The PDK used here is IHP SG13G2 with a modified .lib file: the timing, capacitance and power values were changed, while the .lef, .gds and wire RC files are unchanged. All results below are for the modified .lib, and differ from what the original PDK gives.

--- config.mk ---
export PLATFORM = ihp-sg13g2
export DESIGN_NAME = crypto_round_sequencer
export DESIGN_NICKNAME = d
export VERILOG_FILES = /design/src/rtl/crypto_round_sequencer.sv
export SDC_FILE = /design/constraint.sdc
export NUM_CORES = 1
export LEC_CHECK = 0
export BUFFER_PORTS_ARGS = -buffer_cell sg13g2_buf_2
export CORE_ASPECT_RATIO = 1.4
export CORE_MARGIN = 20
export CORE_UTILIZATION = 38
export CTS_CLUSTER_SIZE = 7
export DETAILED_ROUTE_END_ITERATION = 6
export LIB_FILES = /design/modified/sg13g2_stdcell_typ_1p20V_25C.lib
export SETUP_SLACK_MARGIN = 0.5
export SYNTH_ARGS = -nofsm -noshare
export SYNTH_HDL_FRONTEND = slang
export SYNTH_SLANG_ARGS = --single-unit
--- constraint.sdc ---
create_clock -name clk -period 4.36 [get_ports clk]
set_clock_uncertainty 0.05 [all_clocks]
set_input_delay 0.218 -clock clk [delete_from_list [all_inputs] [get_ports clk]]
set_output_delay 0.218 -clock clk [all_outputs]
set_load 0.02 [all_outputs]
--- src/rtl/crypto_round_sequencer.sv ---
`default_nettype none
// ============================================================================
// crypto_round_sequencer
// Control sequencer that emits one-hot step strobes for an AES-style round datapath.
// Rev 1.0
// ============================================================================
module crypto_round_sequencer #(
  parameter int NUM_ROUNDS = 10,
  parameter int CNT_W      = 4,
  parameter int STEP_WAIT  = 1
) (
  input  logic             clk,
  input  logic             rst,
  input  logic             start,
  input  logic [1:0]       mode,
  input  logic             abort,
  output logic             busy,
  output logic             done,
  output logic             err,
  output logic [CNT_W-1:0] round,
  output logic [14:0]      ctrl
);

  localparam logic [3:0] c_LOAD        = 4'd0;
  localparam logic [3:0] c_ENC_AK0     = 4'd1;
  localparam logic [3:0] c_SAVE        = 4'd2;
  localparam logic [3:0] c_SUB         = 4'd3;
  localparam logic [3:0] c_SHIFT       = 4'd4;
  localparam logic [3:0] c_MIX         = 4'd5;
  localparam logic [3:0] c_KEY_EXP     = 4'd6;
  localparam logic [3:0] c_ADDKEY      = 4'd7;
  localparam logic [3:0] c_DEC_AK0     = 4'd8;
  localparam logic [3:0] c_INV_SHIFT   = 4'd9;
  localparam logic [3:0] c_INV_SUB     = 4'd10;
  localparam logic [3:0] c_INV_KEY_EXP = 4'd11;
  localparam logic [3:0] c_INV_MIX     = 4'd12;
  localparam logic [3:0] c_OUT_DATA    = 4'd13;
  localparam logic [3:0] c_OUT_KEY     = 4'd14;

  localparam logic             c_HAS_WAIT   = (STEP_WAIT != 0);
  localparam logic [3:0]       c_WAIT_LAST  = (STEP_WAIT > 0) ? 4'(STEP_WAIT - 1) : 4'd0;
  localparam logic [CNT_W-1:0] c_LAST_ROUND = CNT_W'(NUM_ROUNDS);
  localparam logic [CNT_W-1:0] c_ONE        = CNT_W'(1);

  typedef enum logic [1:0] {S_IDLE, S_STEP, S_WAIT, S_DONE} state_t;

  state_t             state_q;
  logic [3:0]         step_q, step_d;
  logic [3:0]         wait_q;
  logic [CNT_W-1:0]   round_q, round_d;
  logic               enc_q;
  logic               busy_q, done_q, err_q;
  logic [14:0]        ctrl_q;
  logic               last_step;
  logic               mode_ok;

  assign mode_ok = (mode == 2'b01) || (mode == 2'b10);

  // Successor of the current step; the round index moves only on the first strobe of a round.
  always_comb begin
    step_d    = step_q;
    round_d   = round_q;
    last_step = 1'b0;
    case (step_q)
      c_LOAD:        step_d = enc_q ? c_ENC_AK0 : c_DEC_AK0;
      c_ENC_AK0:     begin step_d = c_SAVE;      round_d = c_ONE;        end
      c_DEC_AK0:     begin step_d = c_INV_SHIFT; round_d = c_LAST_ROUND; end
      c_SAVE:        step_d = c_SUB;
      c_SUB:         step_d = c_SHIFT;
      c_SHIFT:       step_d = (round_q == c_LAST_ROUND) ? c_KEY_EXP : c_MIX;
      c_MIX:         step_d = c_KEY_EXP;
      c_KEY_EXP:     step_d = c_ADDKEY;
      c_ADDKEY: begin
        if (enc_q) begin
          if (round_q == c_LAST_ROUND) begin
            step_d = c_OUT_DATA;
          end else begin
            step_d  = c_SAVE;
            round_d = round_q + c_ONE;
          end
        end else begin
          step_d = (round_q == c_ONE) ? c_OUT_DATA : c_INV_MIX;
        end
      end
      c_INV_MIX:     begin step_d = c_INV_SHIFT; round_d = round_q - c_ONE; end
      c_INV_SHIFT:   step_d = c_INV_SUB;
      c_INV_SUB:     step_d = c_INV_KEY_EXP;
      c_INV_KEY_EXP: step_d = c_ADDKEY;
      c_OUT_DATA:    step_d = c_OUT_KEY;
      default:       last_step = 1'b1;
    endcase
  end

  always_ff @(posedge clk or negedge rst) begin
    if (!rst) begin
      state_q <= S_IDLE;
      step_q  <= c_LOAD;
      wait_q  <= 4'd0;
      round_q <= '0;
      enc_q   <= 1'b0;
      busy_q  <= 1'b0;
      done_q  <= 1'b0;
      err_q   <= 1'b0;
      ctrl_q  <= '0;
    end else begin
      done_q <= 1'b0;
      err_q  <= 1'b0;
      case (state_q)
        S_IDLE: begin
          if (start && !abort) begin
            if (mode_ok) begin
              state_q <= S_STEP;
              enc_q   <= (mode == 2'b01);
              step_q  <= c_LOAD;
              round_q <= '0;
              busy_q  <= 1'b1;
              ctrl_q  <= 15'(1) << c_LOAD;
            end else begin
              err_q <= 1'b1;
            end
          end
        end
        S_STEP, S_WAIT: begin
          if (abort) begin
            state_q <= S_IDLE;
            busy_q  <= 1'b0;
            round_q <= '0;
            ctrl_q  <= '0;
            wait_q  <= 4'd0;
          end else if (state_q == S_STEP && c_HAS_WAIT) begin
            state_q <= S_WAIT;
            ctrl_q  <= '0;
            wait_q  <= c_WAIT_LAST;
          end else if (state_q == S_WAIT && wait_q != 4'd0) begin
            wait_q <= wait_q - 4'd1;
          end else if (last_step) begin
            state_q <= S_DONE;
            done_q  <= 1'b1;
            busy_q  <= 1'b0;
            round_q <= '0;
            ctrl_q  <= '0;
          end else begin
            state_q <= S_STEP;
            step_q  <= step_d;
            round_q <= round_d;
            ctrl_q  <= 15'(1) << step_d;
          end
        end
        default: begin
          state_q <= S_IDLE;
          wait_q  <= 4'd0;
        end
      endcase
    end
  end

  assign busy  = busy_q;
  assign done  = done_q;
  assign err   = err_q;
  assign round = round_q;
  assign ctrl  = ctrl_q;

endmodule
`default_nettype wire

--- ihp-sg13g2_excerpts/config.mk ---
# Some lines of ihp-sg13g2/config.mk
# A value set with ?= is a default, which the design's own settings replace.
export DONT_USE_CELLS += \
sg13g2_lgcp_1 \
sg13g2_sighold \
sg13g2_slgcp_1 \
sg13g2_dfrbp_2
export IO_PLACER_V ?= Metal2
export IO_PLACER_H ?= Metal3
export MIN_ROUTING_LAYER    ?= Metal2
export MAX_ROUTING_LAYER    ?= Metal5
--- ihp-sg13g2_excerpts/tech.lef ---
# Some lines of ihp-sg13g2/lef/sg13g2_tech.lef
LAYER Metal2
  TYPE ROUTING ;
  DIRECTION VERTICAL ;
  PITCH 0.48 ;
  WIDTH 0.20 ;
END Metal2
LAYER Metal3
  TYPE ROUTING ;
  DIRECTION HORIZONTAL ;
  PITCH 0.42 ;
  WIDTH 0.20 ;
END Metal3
LAYER Metal4
  TYPE ROUTING ;
  DIRECTION VERTICAL ;
  PITCH 0.48 ;
  WIDTH 0.20 ;
END Metal4
LAYER Metal5
  TYPE ROUTING ;
  DIRECTION HORIZONTAL ;
  PITCH 0.42 ;
  WIDTH 0.20 ;
END Metal5
# Some lines of ihp-sg13g2/lef/sg13g2_stdcell.lef
SITE CoreSite
  CLASS CORE ;
  SIZE 0.48 BY 3.78 ;
END CoreSite
--- ihp-sg13g2_excerpts/setRC.tcl ---
# Some lines of ihp-sg13g2/setRC.tcl
# Resistance in kohm and capacitance in pF, per um of wire. Final timing uses extracted values instead.
set_layer_rc -layer Metal2 -resistance 2.53519E-03 -capacitance 1.69121E-04
set_layer_rc -layer Metal3 -resistance 1.54329E-03 -capacitance 1.82832E-04
set_layer_rc -layer Metal4 -resistance 6.31424E-04 -capacitance 1.66454E-04
set_layer_rc -layer Metal5 -resistance 6.84051E-04 -capacitance 8.57431E-05
set_wire_rc -signal -resistance 2.07259E-03 -capacitance 1.73072E-04
set_wire_rc -clock -resistance 2.48603E-03 -capacitance 1.44812E-04
--- ihp-sg13g2_excerpts/modified/cells.lib ---
/* modified .lib: these are not the original PDK's values */
/* An excerpt, not the whole library; the values are the modified ones that the flow read. It holds,
   for a selection of cell families, the type with the most instances after synthesis of run 1. It
   also covers part of the worst setup path after synthesis of run 1. Some of that path's arcs have
   their delay table, with only the index points near the path's slews and loads. Of an arc's
   conditions, only those that set its delay on the path are kept. Further tables are examples, with
   their first few index points only. Everything else is left out. */
/* /design/modified/sg13g2_stdcell_typ_1p20V_25C.lib (modified) */
library (sg13g2_stdcell_typ_1p20V_25C) {
  delay_model : table_lookup;
  capacitive_load_unit (1,pf);
  leakage_power_unit : "1pW";
  time_unit : "1ns";
  voltage_unit : "1V";
  nom_voltage : 1.2;
  power_lut_template (POWER_7x7ds1) {
    variable_1 : input_transition_time;
    variable_2 : total_output_net_capacitance;
  }
  lu_table_template (TIMING_DELAY_7x7ds1) {
    variable_1 : input_net_transition;
    variable_2 : total_output_net_capacitance;
  }
  power_lut_template (passive_POWER_7x1ds1) {
    variable_1 : input_transition_time;
  }
  cell (sg13g2_a21o_1) {
    area : 12.7008;
    pin (X) {
      direction : "output";
      function : "((A1*A2)+B1)";
      max_capacitance : 0.3;
      timing () {
        related_pin : "A2";
        timing_sense : positive_unate;
        timing_type : combinational;
        when : "!B1";
        cell_fall (TIMING_DELAY_7x7ds1) {
          index_1 ("0.0186, 0.0966");
          index_2 ("0.001, 0.0234");
          values ( \
            "0.109603, 0.179886", \
            "0.143666, 0.214667" \
          );
        }
      }
    }
    pin (A1) {
      direction : "input";
      capacitance : 0.00285346;
    }
    pin (A2) {
      direction : "input";
      capacitance : 0.00294771;
    }
    pin (B1) {
      direction : "input";
      capacitance : 0.00276321;
    }
  }
  cell (sg13g2_a21oi_1) {
    area : 9.072;
    cell_leakage_power : 129.359;
    pin (Y) {
      direction : "output";
      function : "!((A1*A2)+B1)";
      max_capacitance : 0.3;
      timing () {
        related_pin : "B1";
        timing_sense : negative_unate;
        timing_type : combinational;
        when : "(A1 * !A2)";
        cell_fall (TIMING_DELAY_7x7ds1) {
          index_1 ("0.0966, 0.174, 0.3294");
          index_2 ("0.001, 0.0234, 0.039");
          values ( \
            "0.0480129, 0.13137, 0.172527", \
            "0.0606502, 0.168971, 0.217223", \
            "0.0769143, 0.225364, 0.287167" \
          );
        }
      }
    }
    pin (A1) {
      direction : "input";
      capacitance : 0.00316462;
    }
    pin (A2) {
      direction : "input";
      capacitance : 0.00320196;
    }
    pin (B1) {
      direction : "input";
      capacitance : 0.0030222;
    }
  }
  cell (sg13g2_and2_1) {
    area : 9.072;
    cell_leakage_power : 221.552;
    pin (X) {
      direction : "output";
      function : "(A*B)";
      max_capacitance : 0.3;
      timing () {
        related_pin : "A";
        timing_sense : positive_unate;
        timing_type : combinational;
        cell_rise (TIMING_DELAY_7x7ds1) {
          index_1 ("0.0186, 0.0966");
          index_2 ("0.001, 0.0234");
          values ( \
            "0.0550269, 0.112118", \
            "0.0817444, 0.139643" \
          );
        }
      }
    }
    pin (A) {
      direction : "input";
      capacitance : 0.00249171;
    }
    pin (B) {
      direction : "input";
      capacitance : 0.0024854;
    }
  }
  cell (sg13g2_buf_1) {
    area : 7.2576;
    cell_leakage_power : 210.705;
    pin (X) {
      direction : "output";
      function : "A";
      max_capacitance : 0.3;
      timing () {
        related_pin : "A";
        timing_sense : positive_unate;
        timing_type : combinational;
        cell_rise (TIMING_DELAY_7x7ds1) {
          index_1 ("0.0186, 0.0966, 0.174");
          index_2 ("0.001, 0.0234, 0.039");
          values ( \
            "0.0482099, 0.111856, 0.154124", \
            "0.0804851, 0.144751, 0.187089", \
            "0.100674, 0.165656, 0.207913" \
          );
        }
      }
    }
    pin (A) {
      direction : "input";
      capacitance : 0.00285187;
    }
  }
  cell (sg13g2_dfrbpq_1) {
    area : 48.9888;
    cell_leakage_power : 689.197;
    pin (Q) {
      direction : "output";
      function : "IQ";
      max_capacitance : 0.3;
      timing () {
        related_pin : "CLK";
        timing_sense : non_unate;
        timing_type : rising_edge;
        cell_rise (TIMING_DELAY_7x7ds1) {
          index_1 ("0.0186, 0.0966");
          index_2 ("0.039, 0.0648");
          values ( \
            "0.317846, 0.40409", \
            "0.363761, 0.449575" \
          );
        }
      }
    }
    pin (CLK) {
      direction : "input";
      capacitance : 0.00232653;
      internal_power () {
        rise_power (passive_POWER_7x1ds1) {
          index_1 ("0.0186, 0.0966");
          values ( \
            "0.0152446, 0.0147115" \
          );
        }
      }
    }
    pin (D) {
      direction : "input";
      capacitance : 0.00119248;
    }
    pin (RESET_B) {
      direction : "input";
      capacitance : 0.00427279;
    }
    ff (IQ,IQN) {
      clear : "RESET_B'";
      clocked_on : "CLK";
      next_state : "D";
    }
  }
  cell (sg13g2_inv_1) {
    area : 5.4432;
    cell_leakage_power : 54.8128;
    pin (Y) {
      direction : "output";
      function : "!(A)";
      max_capacitance : 0.3;
      timing () {
        related_pin : "A";
        timing_sense : negative_unate;
        timing_type : combinational;
        cell_rise (TIMING_DELAY_7x7ds1) {
          index_1 ("0.0186, 0.0966, 0.174");
          index_2 ("0.001, 0.0234");
          values ( \
            "0.0168631, 0.0696155", \
            "0.0326634, 0.104451", \
            "0.0405566, 0.132045" \
          );
        }
      }
    }
    pin (A) {
      direction : "input";
      capacitance : 0.00367034;
    }
  }
  cell (sg13g2_mux2_1) {
    area : 18.144;
    cell_leakage_power : 261.119;
    pin (X) {
      direction : "output";
      function : "(!S*A0)+(S*A1)";
      max_capacitance : 0.3;
      timing () {
        related_pin : "A0";
        timing_sense : positive_unate;
        timing_type : combinational;
        cell_rise (TIMING_DELAY_7x7ds1) {
          index_1 ("0.0186, 0.0966");
          index_2 ("0.001, 0.0234");
          values ( \
            "0.0676534, 0.128128", \
            "0.0980647, 0.158824" \
          );
        }
      }
    }
    pin (A0) {
      direction : "input";
      capacitance : 0.0025303;
    }
    pin (A1) {
      direction : "input";
      capacitance : 0.002625;
    }
    pin (S) {
      direction : "input";
      capacitance : 0.00459578;
    }
  }
  cell (sg13g2_nand2_1) {
    area : 7.2576;
    cell_leakage_power : 125.118;
    pin (Y) {
      direction : "output";
      function : "!(A*B)";
      max_capacitance : 0.3;
      internal_power () {
        related_pin : "B";
        rise_power (POWER_7x7ds1) {
          index_1 ("0.0186, 0.0966, 0.174");
          index_2 ("0.001, 0.0234");
          values ( \
            "0.00195651, 0.00210449", \
            "0.0018035, 0.00196796", \
            "0.00192019, 0.0019061" \
          );
        }
      }
    }
    pin (A) {
      direction : "input";
      capacitance : 0.00245304;
    }
    pin (B) {
      direction : "input";
      capacitance : 0.0025314;
    }
  }
  cell (sg13g2_nand3b_1) {
    area : 12.7008;
    pin (Y) {
      direction : "output";
      function : "!(!A_N*B*C)";
      max_capacitance : 0.3;
      timing () {
        related_pin : "B";
        timing_sense : negative_unate;
        timing_type : combinational;
        cell_fall (TIMING_DELAY_7x7ds1) {
          index_1 ("0.0966, 0.174, 0.3294");
          index_2 ("0.001, 0.0234");
          values ( \
            "0.0591504, 0.164935", \
            "0.0715516, 0.187639", \
            "0.0885395, 0.226826" \
          );
        }
      }
    }
    pin (A_N) {
      direction : "input";
      capacitance : 0.00188918;
    }
    pin (B) {
      direction : "input";
      capacitance : 0.00252713;
    }
    pin (C) {
      direction : "input";
      capacitance : 0.00254136;
    }
  }
  cell (sg13g2_nor2_1) {
    area : 7.2576;
    cell_leakage_power : 97.0205;
    pin (Y) {
      direction : "output";
      function : "!(A+B)";
      max_capacitance : 0.3;
      timing () {
        related_pin : "A";
        timing_sense : negative_unate;
        timing_type : combinational;
        cell_rise (TIMING_DELAY_7x7ds1) {
          index_1 ("0.0186, 0.0966, 0.174");
          index_2 ("0.001, 0.0234, 0.039");
          values ( \
            "0.0390115, 0.160813, 0.244307", \
            "0.0610179, 0.189757, 0.273533", \
            "0.0729752, 0.215012, 0.299856" \
          );
        }
      }
    }
    pin (A) {
      direction : "input";
      capacitance : 0.00282783;
    }
    pin (B) {
      direction : "input";
      capacitance : 0.00271473;
    }
  }
  cell (sg13g2_o21ai_1) {
    area : 9.072;
    cell_leakage_power : 144.37;
    pin (Y) {
      direction : "output";
      function : "!((A1+A2)*B1)";
      max_capacitance : 0.3;
      timing () {
        related_pin : "A1";
        timing_sense : negative_unate;
        timing_type : combinational;
        cell_fall (TIMING_DELAY_7x7ds1) {
          index_1 ("0.174, 0.3294, 0.6408");
          index_2 ("0.001, 0.0234, 0.039");
          values ( \
            "0.113256, 0.259935, 0.345307", \
            "0.140452, 0.320732, 0.415738", \
            "0.173366, 0.413857, 0.529035" \
          );
        }
      }
      timing () {
        related_pin : "A2";
        timing_sense : negative_unate;
        timing_type : combinational;
        cell_rise (TIMING_DELAY_7x7ds1) {
          index_1 ("0.0966, 0.174");
          index_2 ("0.001, 0.0234");
          values ( \
            "0.110751, 0.31751", \
            "0.136763, 0.361362" \
          );
        }
      }
      internal_power () {
        related_pin : "B1";
        rise_power (POWER_7x7ds1) {
          index_1 ("0.0186, 0.0966, 0.174");
          index_2 ("0.001, 0.0234, 0.039");
          values ( \
            "0.00157079, 0.00204713, 0.00204006", \
            "0.00142854, 0.00182821, 0.00186435", \
            "0.00156606, 0.00169404, 0.00182051" \
          );
        }
      }
    }
    pin (A1) {
      direction : "input";
      capacitance : 0.00333783;
    }
    pin (A2) {
      direction : "input";
      capacitance : 0.00330719;
    }
    pin (B1) {
      direction : "input";
      capacitance : 0.00317753;
    }
  }
  cell (sg13g2_or2_1) {
    area : 9.072;
    cell_leakage_power : 149.363;
    pin (X) {
      direction : "output";
      function : "(A+B)";
      max_capacitance : 0.3;
      timing () {
        related_pin : "A";
        timing_sense : positive_unate;
        timing_type : combinational;
        cell_rise (TIMING_DELAY_7x7ds1) {
          index_1 ("0.0186, 0.0966, 0.174");
          index_2 ("0.001, 0.0234, 0.039");
          values ( \
            "0.074404, 0.16149, 0.218822", \
            "0.12346, 0.211237, 0.268638", \
            "0.155096, 0.24402, 0.301368" \
          );
        }
      }
    }
    pin (A) {
      direction : "input";
      capacitance : 0.00281437;
    }
    pin (B) {
      direction : "input";
      capacitance : 0.00261872;
    }
  }
  cell (sg13g2_xnor2_1) {
    area : 14.5152;
    cell_leakage_power : 354.476;
    pin (Y) {
      direction : "output";
      function : "!(A^B)";
      max_capacitance : 0.3;
      timing () {
        related_pin : "A";
        timing_sense : non_unate;
        timing_type : combinational;
        cell_rise (TIMING_DELAY_7x7ds1) {
          index_1 ("0.0186, 0.0966");
          index_2 ("0.001, 0.0234, 0.039");
          values ( \
            "0.0576599, 0.1976, 0.292928", \
            "0.0868541, 0.231698, 0.327412" \
          );
        }
      }
    }
    pin (A) {
      direction : "input";
      capacitance : 0.00511583;
    }
    pin (B) {
      direction : "input";
      capacitance : 0.00463036;
    }
  }
}
The following results are with the modified .lib, not the original.
Yosys cells after proc, flatten, opt, wreduce, memory -nomap -nowiden
Cells that the tools add are included.
Widths: inputs -> output; s select.
{"block": "word_totals", "regBits": 33, "latchBits": 0, "mem_bits_rw": 0, "mem_bits_ro": 0, "inputBits": 6, "output_inout_bits": 22, "wordCells": 120, "mem_count": 0}
{"block": "classes", "addsub": 3, "mul": 0, "div": 0, "order_cmp": 0, "n_eq_ne": 33, "n_shift": 1, "muxes": 54, "bitwise": 1, "reduce_logical": 19}
{"op": "$mux 15", "count": 6}
{"op": "$mux 4", "count": 18}
{"op": "$pmux 4 s12", "count": 1}
{"op": "$pmux 15 s2", "count": 1}
{"op": "$eq 4x4->1 const B", "count": 7}
{"op": "$pmux 4 s2", "count": 3}
{"op": "$eq 4x3->1 const B", "count": 4}
{"op": "$pmux 4 s4", "count": 1}
{"op": "$mux 1", "count": 15}
{"op": "$shl 1x4->15 const A", "count": 1}
{"op": "$mux 2", "count": 7}
{"op": "$reduce_or 14->1", "count": 1}
{"op": "$ne 2x2->1 const B", "count": 6}
{"op": "$ne 5x5->1 const B", "count": 2}
{"op": "$ne 3x3->1 const B", "count": 3}
{"op": "$eq 4x1->1 const B", "count": 2}
{"op": "$eq 4x2->1 const B", "count": 2}
{"op": "$ne 4x4->1 const B", "count": 2}
{"op": "$reduce_and 8->1", "count": 1}
{"op": "$sub 4x1->4 const B", "count": 2}
{"op": "$ne 7x3->1 const B", "count": 1}
{"op": "$reduce_and 7->1", "count": 1}
{"op": "$reduce_and 3->1", "count": 2}
{"op": "$reduce_and 6->1", "count": 1}
{"op": "other kinds (16)", "count": 21}

Longest topological paths before layout
Gate-level depths: netlist of run 1.
{"block": "depth", "depth_word": 10, "depth_mapped": 7}

Least setup slack after synthesis of run 1
Ideal clock, no wire load.
{"block": "synth_path", "path_kind": "reg2reg", "start": "register round_q[1], in the netlist round[1]", "end": "register round_q[3], in the netlist round[3]", "setup_ns": 0.143, "arrival_time_ns": 1.365, "required_ns": 4.167, "slack_ns": 2.802, "path_stages_with_launch": 7, "n_path_buf": 0, "synth_period_minus_slack_ns": 1.558, "path_cell_list": "dfrbpq_1 -> nand3b_1 -> o21ai_1 -> o21ai_1 -> o21ai_1 -> a21oi_1 -> a21o_1"}
{"block": "synth_via", "elab_chain_cells": 9, "elab_cells_between_ends": 13}
{"item": "from (decl)", "line_no": "50", "rtl": "logic [CNT_W-1:0] round_q, round_d;"}
{"item": "from (signal assigned)", "line_no": "145", "rtl": "round_q <= round_d;"}
{"item": "$add 4x1->4", "line_no": "79", "rtl": "round_d = round_q + c_ONE;"}
{"item": "$mux 4", "line_no": "75", "rtl": "if (round_q == c_LAST_ROUND) begin"}
{"item": "$mux 4", "line_no": "74", "rtl": "if (enc_q) begin"}
{"item": "$pmux 4 s4", "line_no": "64", "rtl": "case (step_q)"}
{"item": "$mux 4", "line_no": "136", "rtl": "end else if (last_step) begin"}
{"item": "$mux 4", "line_no": "134", "rtl": "end else if (state_q == S_WAIT && wait_q != 4'd0) begin"}
{"item": "$mux 4", "line_no": "130", "rtl": "end else if (state_q == S_STEP && c_HAS_WAIT) begin"}
{"item": "$mux 4", "line_no": "124", "rtl": "if (abort) begin"}
{"item": "$pmux 4 s2", "line_no": "108", "rtl": "case (state_q)"}
Several ways; a longest one is shown, not always the timed one. The select of a mux whose other input is x is not followed.
A chain may end at the register's enable or synchronous reset.

Worst setup path in the final report of run 1
{"block": "layout_path", "start": "register round_q[3], in the netlist round[3]", "end": "register round_q[3], in the netlist round[3]"}
The elaborated chain is that of the path after synthesis.

Cells and area after synthesis of run 1, for the excerpt's cell types
{"cell_type": "dfrbpq_1", "count": 33, "area_um2": 1616.6}
{"cell_type": "nand2_1", "count": 31, "area_um2": 225.0}
{"cell_type": "o21ai_1", "count": 30, "area_um2": 272.2}
{"cell_type": "nor2_1", "count": 19, "area_um2": 137.9}
{"cell_type": "a21oi_1", "count": 18, "area_um2": 163.3}
{"cell_type": "inv_1", "count": 11, "area_um2": 59.9}
{"cell_type": "a21o_1", "count": 10, "area_um2": 127.0}
{"cell_type": "buf_1", "count": 10, "area_um2": 72.6}
{"cell_type": "mux2_1", "count": 5, "area_um2": 90.7}
{"cell_type": "and2_1", "count": 5, "area_um2": 45.4}
{"cell_type": "or2_1", "count": 3, "area_um2": 27.2}
{"cell_type": "xnor2_1", "count": 1, "area_um2": 14.5}
{"cell_type": "nand3b_1", "count": 1, "area_um2": 12.7}
{"cell_type": "types not in the excerpt (13)", "count": 64, "area_um2": 647.6}
{"cell_type": "total", "count": 241, "area_um2": 3512.5}

Cell delays on the worst setup path before layout of run 1
Ideal clock, no wire load.
{"block": "synth_path_start", "path_kind": "reg2reg", "launch_clk_at_ns": 0.0000}
{"cell_type": "dfrbpq_1", "pins": "CLK -> Q", "edges": "rise -> rise", "in_slew_ns": 0.0000, "fanout": 9, "load_cap_pF": 0.0443, "arc_delay_ns": 0.3247, "t_out_ns": 0.3247}
{"cell_type": "nand3b_1", "pins": "B -> Y", "edges": "rise -> fall", "in_slew_ns": 0.2242, "fanout": 4, "load_cap_pF": 0.0109, "arc_delay_ns": 0.1317, "t_out_ns": 0.4564}
{"cell_type": "o21ai_1", "pins": "A2 -> Y", "edges": "fall -> rise", "in_slew_ns": 0.1002, "fanout": 6, "load_cap_pF": 0.0192, "arc_delay_ns": 0.2803, "t_out_ns": 0.7367}
{"cell_type": "o21ai_1", "pins": "A1 -> Y", "edges": "rise -> fall", "in_slew_ns": 0.2868, "fanout": 2, "load_cap_pF": 0.0060, "arc_delay_ns": 0.1715, "t_out_ns": 0.9082}
{"cell_type": "o21ai_1", "pins": "A1 -> Y", "edges": "fall -> rise", "in_slew_ns": 0.1092, "fanout": 5, "load_cap_pF": 0.0145, "arc_delay_ns": 0.2469, "t_out_ns": 1.1551}
{"cell_type": "a21oi_1", "pins": "B1 -> Y", "edges": "rise -> fall", "in_slew_ns": 0.2272, "fanout": 1, "load_cap_pF": 0.0029, "arc_delay_ns": 0.0766, "t_out_ns": 1.2317}
{"cell_type": "a21o_1", "pins": "A2 -> X", "edges": "fall -> fall", "in_slew_ns": 0.0713, "fanout": 1, "load_cap_pF": 0.0012, "arc_delay_ns": 0.1332, "t_out_ns": 1.3649}
{"block": "synth_path_end", "arrival_time_ns": 1.3649, "required_ns": 4.1666, "slack_ns": 2.8017}

The following results are with the modified .lib, not the original.
==> results.py, run 1 <==
metrics = {
    "status": {
        "outcome": "completed",
    },
    "floorplan": {
        "coreArea_um2": 8840,
        "start_util": 0.397,
        "dieArea_um2": 18600,
        "die_w_um": 121,
        "num_tap_cells": 0,
        "dieHeight_um": 154,
        "io_pins": 28,
        "rows": 29,
    },
    "detailed_routing": {
        "vias": 1887,
        "firstDrtPassIters": 4,
        "route.metal3.wl_um": 2770,
        "routed_wl_um": 7210,
        "wire_per_inst_um": 24.4,
        "metal2_length_um": 4060,
        "route.detailed.drc": 0,
        "routed-wl-metal4_um": 366,
        "ant_nets": 0,
        "vias_per_cell": 6.38,
        "drt_iter0_markers": 110,
    },
    "flow_run": {
        "max-cap-violations": 0,
    },
    "layout": {
        "post-route-util": 0.455,
        "final_cell_area_um2": 4030,
        "drive_gt1_frac": 0.132,
        "areaGrowthSynthToFinish_pct": 14.6,
        "final_common_cell": "dfrbpq_1",
        "fillers": 570,
        "layout_common_cells": "dfrbpq_1, nand2_1, o21ai_1, buf_1, buf_2",
        "nNetsFinal": 297,
        "instances_no_fill": 296,
        "diodes": 0,
    },
    "yosys": {
        "syn_avg_cell_area_um2": 14.6,
        "synth_cell_type_count": 26,
        "synth_area_leaders": "dfrbpq_1, o21ai_1, nand2_1",
        "yosys_register_bits": 33,
        "synth_warnings": 1,
        "synth_nets": 247,
        "synthCells": 241,
        "synth_area_um2": 3510,
        "yosysTopAreaCell": "dfrbpq_1",
        "ys_seq_area_frac": 0.460,
        "synth.top_cell.area_share": 0.460,
    },
    "critical_path": {
        "worstSetupStartpointType": "register",
        "reg2reg_depth": 6,
        "regToRegSetupSlack_ns": 2.60,
        "endpoint_kind": "register",
        "arrival_ns": 1.80,
        "crit_type": "register to register",
        "cp_max_fo": 6,
        "worstPathRequired_ns": 4.40,
    },
    "sta": {
        "rsz0062_at_grt": "no",
        "tightestPinTransition_ns": 0.358,
        "layout_setup_ws_ns": 2.60,
        "whs_ns": 0.111,
        "post-route-period-util": 0.404,
        "relSlewSlack": 0.857,
        "drv_fanout": 0,
        "setup_tns_ns": 0,
        "post-route-min-period_ns": 1.76,
        "fmax_mhz": 568,
        "final_hold_viol_count": 0,
        "setup_viol": 0,
        "report.final.slew_viol_count": 0,
    },
    "global_route": {
        "grt_max_degree": 9,
        "grt_antenna_before_repair": 0,
        "grt_pass1_vias": 1801,
        "grt_util_all_layers": 0.0561,
        "grt_pass1_wl_um": 11400,
        "grt_overflow_total": 0,
    },
    "clocking": {
        "cts_resized": 0,
        "path_clk_slew_ns": 0.04,
        "clock_path_buffers": 2,
        "cts_tree": "done",
        "cts_setup_buffers": 0,
        "insertion_delay_ns": 0.23,
        "root_buffer": "buf_4",
        "cts-buffers-inserted": 9,
        "htree_levels": 3,
        "holdBufCountCts": 0,
        "cts_sinks": 33,
    },
    "placement": {
        "place_inst": 280,
        "gp_congestion": 0.463,
        "dp_slack_ns": 2.60,
        "dp_hpwl_um": 5670,
        "placed_area_um2": 3840,
        "io_buffers": 27,
    },
    "pwr": {
        "pwr-share-comb": 0.109,
        "vdd_ir_drop_max_mv": 1.31,
        "leakage_nw": 542,
        "p_sw_frac": 0.169,
        "p_total_mw": 0.837,
        "power.switching_mw": 0.142,
        "p_int_mw": 0.694,
        "power.density_nw_per_um2": 208,
        "clkPwrFrac": 0.178,
        "power_frac_seq": 0.713,
    },
    "hold_path": {
        "hp-class": "input pin to register",
        "hold_path_depth": 2,
    },
}
[cell families after synthesis]
| family | after synthesis | synth area share |
|---|---|---|
| AND/OR/NAND/NOR | 118 | 0.295 |
| XOR/XNOR | 2 | 0.00826 |
| flip-flops | 33 | 0.460 |
| multiplexers | 5 | 0.0258 |
| buffers and inverters | 21 | 0.0377 |
| AO/OA/AOI/OAI | 62 | 0.172 |
[final cells by class]
type,count,area [um^2],share of cell area
repair buffers,49,405,0.100
flip-flops and latches,33,1620,0.402
inverters,11,59.9,0.0149
multi-input cells,187,1760,0.438
clock buffers,16,181,0.0451
[sequential cells by signal (all words and copies together), names as in the netlist]
name,count
ctrl,15
round,4
step_q,4
wait_q,4
state_q,2
busy,1
done,1
enc_q,1
err,1
[Yosys cell counts]
| cell type | instances |
|---|---|
| nand3b_1 | 1 |
| nor2b_1 | 9 |
| nor3_1 | 9 |
| or2_2 | 1 |
| a21o_1 | 10 |
| xnor2_1 | 1 |
| nor2_1 | 19 |
| a21oi_1 | 18 |
| inv_1 | 11 |
| nand4_1 | 4 |
| o21ai_1 | 30 |
| nand2_1 | 31 |
| mux2_1 | 5 |
| or2_1 | 3 |
| a22oi_1 | 4 |
| or3_1 | 2 |
| xor2_1 | 1 |
| dfrbpq_1 | 33 |
| and3_1 | 1 |
| nand2b_1 | 10 |
| nand3_1 | 12 |
| nor4_1 | 9 |
| or3_2 | 1 |
| buf_1 | 10 |
| nor4_2 | 1 |
| and2_1 | 5 |
[worst paths after layout]
path | endpoint | start
setup / recovery | round[3] | round[3]
hold / removal | enc_q | mode[1]
setup reg to reg | round[3] | round[3]
hold reg to reg | ctrl[12] | ctrl[12]
max in group asynchronous | step_q[0] | rst
min in group asynchronous | round[3] | rst
[routing by layer]
metal,vias to the layer above,global-route usage,part of all wire
Metal5,-,0,0.0025
Metal4,3,0.00125,0.051
Metal3,57,0.0771,0.38
Metal2,857,0.154,0.56
Metal1,970,-,-
[worst max-delay path, stage by stage (launching register included)]
cell and delay (ns):
dfrbpq_1 0.27, nand3b_1 0.16, o21ai_1 0.37, o21ai_1 0.22
o21ai_1 0.33, a21oi_1 0.09, a21o_1 0.14
[power groups by stage]
stage | Sequential, mW | Clock, mW | Combinational, mW
after CTS | 0.596 | 0.154 | 0.0912
after detailed placement | 0.603 | 0 | 0.0907
final | 0.596 | 0.149 | 0.0915
after global placement | 0.602 | 0 | 0.0909
after floorplan | 0.605 | 0 | 0.0578
after global routing | 0.597 | 0.171 | 0.102
No activity file was read; power rests on OpenSTA's default activity.
==> run 2, diff against run 1 <==
==> constraint.sdc (replaced) <==
create_clock -name clk -period 1.78 [get_ports clk]
set_clock_uncertainty 0.05 [all_clocks]
set_input_delay 0.089 -clock clk [delete_from_list [all_inputs] [get_ports clk]]
set_output_delay 0.089 -clock clk [all_outputs]
set_load 0.02 [all_outputs]
The following results are with the modified .lib, not the original.
==> run 2 against run 1 <==
Against the previous run: core utilization increased by 3.9 points; total power increased to 2.5 times the previous value; critical path type unchanged; global-route usage increased by 0.17 points; first-iteration DRC count increased by 36%; highest routed layer is now Metal4.
==> results.py, run 2 (same netlist as run 1, synthesis figures left out) <==
metrics = {
    "status": {
        "outcome": "completed",
    },
    "clocking": {
        "cts_tree": "done",
        "insertion_delay_ns": 0.23,
        "path_clk_slew_ns": 0.04,
        "cts-buffers-inserted": 9,
        "htree_levels": 3,
        "root_buffer": "buf_4",
        "clock_path_buffers": 2,
        "cts_sinks": 33,
    },
    "layout": {
        "areaGrowthSynthToFinish_pct": 24.3,
        "final_common_cell": "buf_2",
        "post-route-util": 0.494,
        "layout_common_cells": "buf_2, buf_1, o21ai_1, nand2_1, dfrbpq_1",
        "diodes": 0,
        "final_cell_area_um2": 4370,
        "fillers": 545,
        "nNetsFinal": 320,
        "drive_gt1_frac": 0.245,
        "largest_register_ffs": 15,
    },
    "floorplan": {
        "dieHeight_um": 154,
        "coreArea_um2": 8840,
        "dieArea_um2": 18600,
        "rows": 29,
        "io_pins": 28,
        "die_w_um": 121,
        "num_tap_cells": 0,
        "start_util": 0.397,
    },
    "placement": {
        "gp_congestion": 0.463,
        "placed_area_um2": 3870,
        "dp_hpwl_um": 5650,
        "io_buffers": 27,
    },
    "sta": {
        "fmax_mhz": 744,
        "setup_tns_ns": 0,
        "relSlewSlack": 0.911,
        "rsz0062_at_grt": "yes",
        "drv_fanout": 0,
        "setup_viol": 0,
        "tightestPinTransition_ns": 0.223,
        "report.final.slew_viol_count": 0,
        "final_hold_viol_count": 0,
        "post-route-min-period_ns": 1.34,
        "post-route-period-util": 0.755,
    },
    "global_route": {
        "grt_antenna_before_repair": 0,
        "grt_pass1_wl_um": 11800,
        "grt_max_degree": 9,
        "grt_pass1_vias": 1820,
        "grt_overflow_total": 0,
        "grt_util_all_layers": 0.0577,
    },
    "critical_path": {
        "worstSetupStartpointType": "register",
        "endpoint_kind": "register",
        "crit_type": "register to register",
        "cp_max_fo": 2,
        "arrival_ns": 1.37,
        "worstPathRequired_ns": 1.80,
    },
    "pwr": {
        "leakage_nw": 513,
        "power.density_nw_per_um2": 480,
        "vdd_ir_drop_max_mv": 4.55,
        "p_total_mw": 2.10,
    },
    "detailed_routing": {
        "ant_nets": 0,
        "vias_per_cell": 6.32,
        "wire_per_inst_um": 23.9,
        "route.detailed.drc": 0,
        "firstDrtPassIters": 4,
        "vias": 2015,
        "drt_iter0_markers": 150,
        "routed_wl_um": 7640,
    },
    "hold_path": {
        "hp-class": "input pin to register",
    },
    "flow_run": {
        "max-cap-violations": 0,
    },
}
==> run 2: cell type report <==
class	instances	area, um^2	share of cell area
inverters	11	61.7	0.0141
multi-input cells	187	1850	0.423
repair buffers	72	642	0.147
clock buffers	16	181	0.0415
flip-flops and latches	33	1630	0.374
==> run 2: repair_timing <==
item / CTS / global route
hold buffers: 3 / 0
pin swaps: 12 / 17
setup buffers: 11 / 7
setup endpoints to repair: 19 / 22
gates resized for setup: 15 / 21
hold endpoints to repair: 2 / 0
==> run 2: worst paths after layout <==
kind                           from  cells past startpoint   endpoint  slack, ns
max                        round[0]                      7  step_q[1]       0.44
min                           start                      4        err       0.06
max reg2reg                round[0]                      7  step_q[1]       0.44
min reg2reg                ctrl[12]                      2   ctrl[12]       0.25
max in group asynchronous       rst                      3  step_q[3]       1.16
min in group asynchronous       rst                      1   round[3]       0.07
==> run 2: stage by stage <==
stage | hold slack, ns | cells | setup WS (ns)
detailed placement | 0.209 | 282 | 0.325
global placement | 0.207 | 282 | 0.290
global route | 0.0470 | 319 | 0.346
finish | 0.0567 | 319 | 0.436
CTS | 0.0465 | 312 | 0.470
floorplan | 0.128 | 241 | 0.337
==> run 2: per-layer routing <==
metal	global-route usage	part of all wire	vias to the layer above	routed length (um)
Metal4	0	0.075	0	569
Metal2	0.168	0.57	900	4360
Metal5	0	0	-	0
Metal3	0.0730	0.35	94	2710
Metal1	-	-	1021	-
==> run 2: worst max-delay path: stages, from the launching register on <==
cell and delay (ns):
dfrbpq_2 0.22, nand3b_1 0.12, o21ai_1 0.20, buf_2 0.14, o21ai_1 0.08, o21ai_1 0.17, or2_1 0.16, o21ai_1 0.06
==> run 2: power by group <==
part / switching (mW) / total, mW / internal, mW
Combinational: 0.163 / 0.266 / 0.102
Sequential: 0.0202 / 1.47 / 1.45
Clock: 0.180 / 0.363 / 0.183
==> run 3, diff against run 2 <==
--- a/config.mk
+++ b/config.mk
@@ -5,6 +5,7 @@
 export SDC_FILE = /design/constraint.sdc
 export NUM_CORES = 1
 export LEC_CHECK = 0
+export ABC_AREA = 1
 export BUFFER_PORTS_ARGS = -buffer_cell sg13g2_buf_2
 export CORE_ASPECT_RATIO = 1.4
 export CORE_MARGIN = 20
==> constraint.sdc (replaced) <==
create_clock -name clk -period 1.12 [get_ports clk]
set_clock_uncertainty 0.05 [all_clocks]
set_input_delay 0.056 -clock clk [delete_from_list [all_inputs] [get_ports clk]]
set_output_delay 0.056 -clock clk [all_outputs]
set_load 0.02 [all_outputs]
The following results are with the modified .lib, not the original.
==> run 3 against run 2 <==
Against the previous run: via count increased by 2.0%; the run now ends with hold timing unresolved; largest cell class unchanged; sequential share of layout area down 4.7 points; core utilization is 6.7 points higher; register-to-register slack worse by 0.40 ns; largest power group unchanged; total power increased to 2.7 times the previous value; sequential cell count did not move; critical path type unchanged; count of clock-buffer cells in the layout is the same; setup slack got worse by 0.40 ns; synthesized area increased by 3.6%; first-iteration DRC count down 33%; clock power increased by 57%; combinational power increased to 8.1 times the previous value; highest routed layer is now Metal5.
==> results.py, run 3 <==
metrics = {
    "yosys": {
        "yosys_register_bits": 33,
        "synth_compound_area_frac": 0.0569,
        "syn_avg_cell_area_um2": 12.9,
        "synth_simple_gate_area_share": 0.422,
        "yosysTopAreaCell": "dfrbpq_1",
        "ys_seq_area_frac": 0.444,
        "synth.top_cell.area_share": 0.444,
        "yosysMostFrequentCell": "nand2_1",
        "synth.area.mux_share": 0,
        "synthTopCellsByCount": "nand2_1, inv_1, dfrbpq_1",
        "synth_warnings": 1,
        "synthCells": 283,
        "synth_cell_type_count": 23,
        "yosys.area_share.xor_xnor": 0.00399,
        "synth_area_leaders": "dfrbpq_1, nand2_1, nand3_1",
        "synth_comb_area_leader": "simple AND/OR/NAND/NOR gates",
        "synth_area_um2": 3640,
        "ys.flop_type": "dfrbpq_1",
        "synth_nets": 289,
    },
    "sta": {
        "relSlewSlack": 0.923,
        "drv_fanout": 0,
        "tightestPinTransition_ns": 0.193,
        "rsz0062_at_grt": "yes",
        "post-route-period-util": 0.968,
        "post-route-min-period_ns": 1.08,
        "final_hold_viol_count": 1,
        "whs_ns": -0.00424,
        "report.final.slew_viol_count": 0,
        "layout_setup_ws_ns": 0.0357,
        "setup_viol": 0,
        "fmax_mhz": 922,
    },
    "layout": {
        "layout_common_cells": "nand2_1, buf_1, inv_1, nand3_1, buf_2",
        "final_common_cell": "nand2_1",
        "drive_gt1_frac": 0.327,
        "instances_no_fill": 395,
        "multi_input_area_um2": 1890,
        "seq_area_um2": 1650,
        "largest_register_ffs": 15,
        "fillers": 543,
        "diodes": 0,
        "areaGrowthSynthToFinish_pct": 38.7,
        "nNetsFinal": 396,
    },
    "pwr": {
        "p_total_mw": 5.60,
        "power.density_nw_per_um2": 1110,
        "vdd_ir_drop_max_mv": 24.2,
        "leakage_nw": 475,
    },
    "global_route": {
        "grt_max_degree": 9,
        "grt_pass1_wl_um": 12000,
        "grt_overflow_total": 0,
        "grt_pass1_vias": 1987,
        "grt_antenna_before_repair": 0,
        "grt_util_all_layers": 0.0563,
    },
    "critical_path": {
        "endpoint_kind": "register",
        "crit_type": "register to register",
        "worst_path_largest_cell_delay_ns": 0.23,
        "worstPathRequired_ns": 1.12,
        "cp_slowest_cell": "dfrbpq_2",
        "arrival_ns": 1.09,
        "crit_chain": "nor2_2, nand3_1, nand2_2, nand3_1, buf_4, buf_4, o21ai_1",
        "worstSetupStartpointType": "register",
        "crit_buf_inv": 2,
        "path_delay_family": "simple AND/OR/NAND/NOR gates",
        "cp_max_fo": 6,
    },
    "clocking": {
        "htree_levels": 3,
        "clock_path_buffers": 2,
        "cts-buffers-inserted": 9,
        "cts_tree": "done",
        "insertion_delay_ns": 0.23,
        "path_clk_slew_ns": 0.04,
        "root_buffer": "buf_4",
        "holdBufCountCts": 1,
        "cts_sinks": 33,
    },
    "detailed_routing": {
        "ant_nets": 0,
        "route.metal3.wl_um": 2720,
        "metal2_length_um": 4770,
        "vias_per_cell": 5.20,
        "routed_wl_um": 7710,
        "routed-wl-metal4_um": 220,
        "route.detailed.drc": 0,
        "firstDrtPassIters": 4,
        "vias": 2055,
        "drt_iter0_markers": 101,
        "wire_per_inst_um": 19.5,
    },
    "flow_run": {
        "max-cap-violations": 0,
    },
    "status": {
        "outcome": "complete, but fails checks",
        "violations": "hold timing",
    },
    "placement": {
        "io_buffers": 27,
        "place_inst": 324,
        "gp_congestion": 0.498,
        "dp_slack_ns": 0.0278,
        "dp_hpwl_um": 5210,
    },
    "hold_path": {
        "hp-class": "input pin to register",
    },
    "floorplan": {
        "dieHeight_um": 156,
        "io_pins": 28,
        "num_tap_cells": 0,
        "coreArea_um2": 9000,
        "dieArea_um2": 19100,
        "die_w_um": 123,
        "start_util": 0.404,
        "rows": 29,
    },
}
==> run 3: changes by cell type in the layout (fill, tap and decap cells not counted), moves of 15 or more <==
cell / change
nand2_1: +50
buf_1: +23
inv_1: +21
nand2_2: +21
buf_8: +18
a21oi_1: -15
nand3_1: +15
==> run 3: area by class of cell <==
type,count,area share
clock buffer,16,0.0360
multi-input combinational,209,0.374
timing repair buffer,100,0.220
inverter,37,0.0428
sequential,33,0.327
==> run 3: tightest hold or removal path, stage by stage <==
cell and delay (ns):
buf_2 0.05, nor2b_1 0.07, nand2_2 0.03, nor2_2 0.02
==> run 3: power by group <==
group	internal (mW)	total (mW)	switching, mW
logic	0.988	2.16	1.17
registers	2.70	2.87	0.167
clock network	0.290	0.569	0.279
==> run 3: repair_timing <==
action | CTS | global route
setup buffers | 37 | 17
pin swaps | 12 | 14
resized for setup | 38 | 36
endpoints found under the hold margin | 1 | 1
setup endpoints to repair | 55 | 55
==> run 3: metal layers <==
| layer | part of all wire | up-vias | track usage |
|---|---|---|---|
| Metal1 | - | 1131 | - |
| Metal2 | 0.62 | 867 | 0.163 |
| Metal3 | 0.35 | 55 | 0.0750 |
| Metal4 | 0.029 | 2 | 0 |
| Metal5 | 0.00091 | - | 0 |
==> run 3: path summary, 6_finish.rpt <==
path | end | depth (start not counted) | start | slack, ns
min | err | 4 | start | -0.004
max in group asynchronous | busy | 2 | rst | 0.70
min reg2reg | ctrl[6] | 2 | ctrl[6] | 0.30
min in group asynchronous | done | 1 | rst | 0.05
max | ctrl[10] | 7 | wait_q[0] | 0.04
max reg2reg | ctrl[10] | 7 | wait_q[0] | 0.04
==> run 3: logic make-up after synthesis <==
kind of cell           count (synthesis)
AO/OA/AOI/OAI                         22
buffers and inverters                 41
XOR/XNOR                               1
flip-flops                            33
AND/OR/NAND/NOR                      186
==> run 3: metrics by stage <==
stage,cell area [um^2],TNS [ns],utilization
floorplan,3690,0,-
global placement,4010,0,0.446
detailed placement,4010,0,0.446
CTS,4730,0,0.526
global route,5050,-0.138,0.561
finish,5050,0,0.561
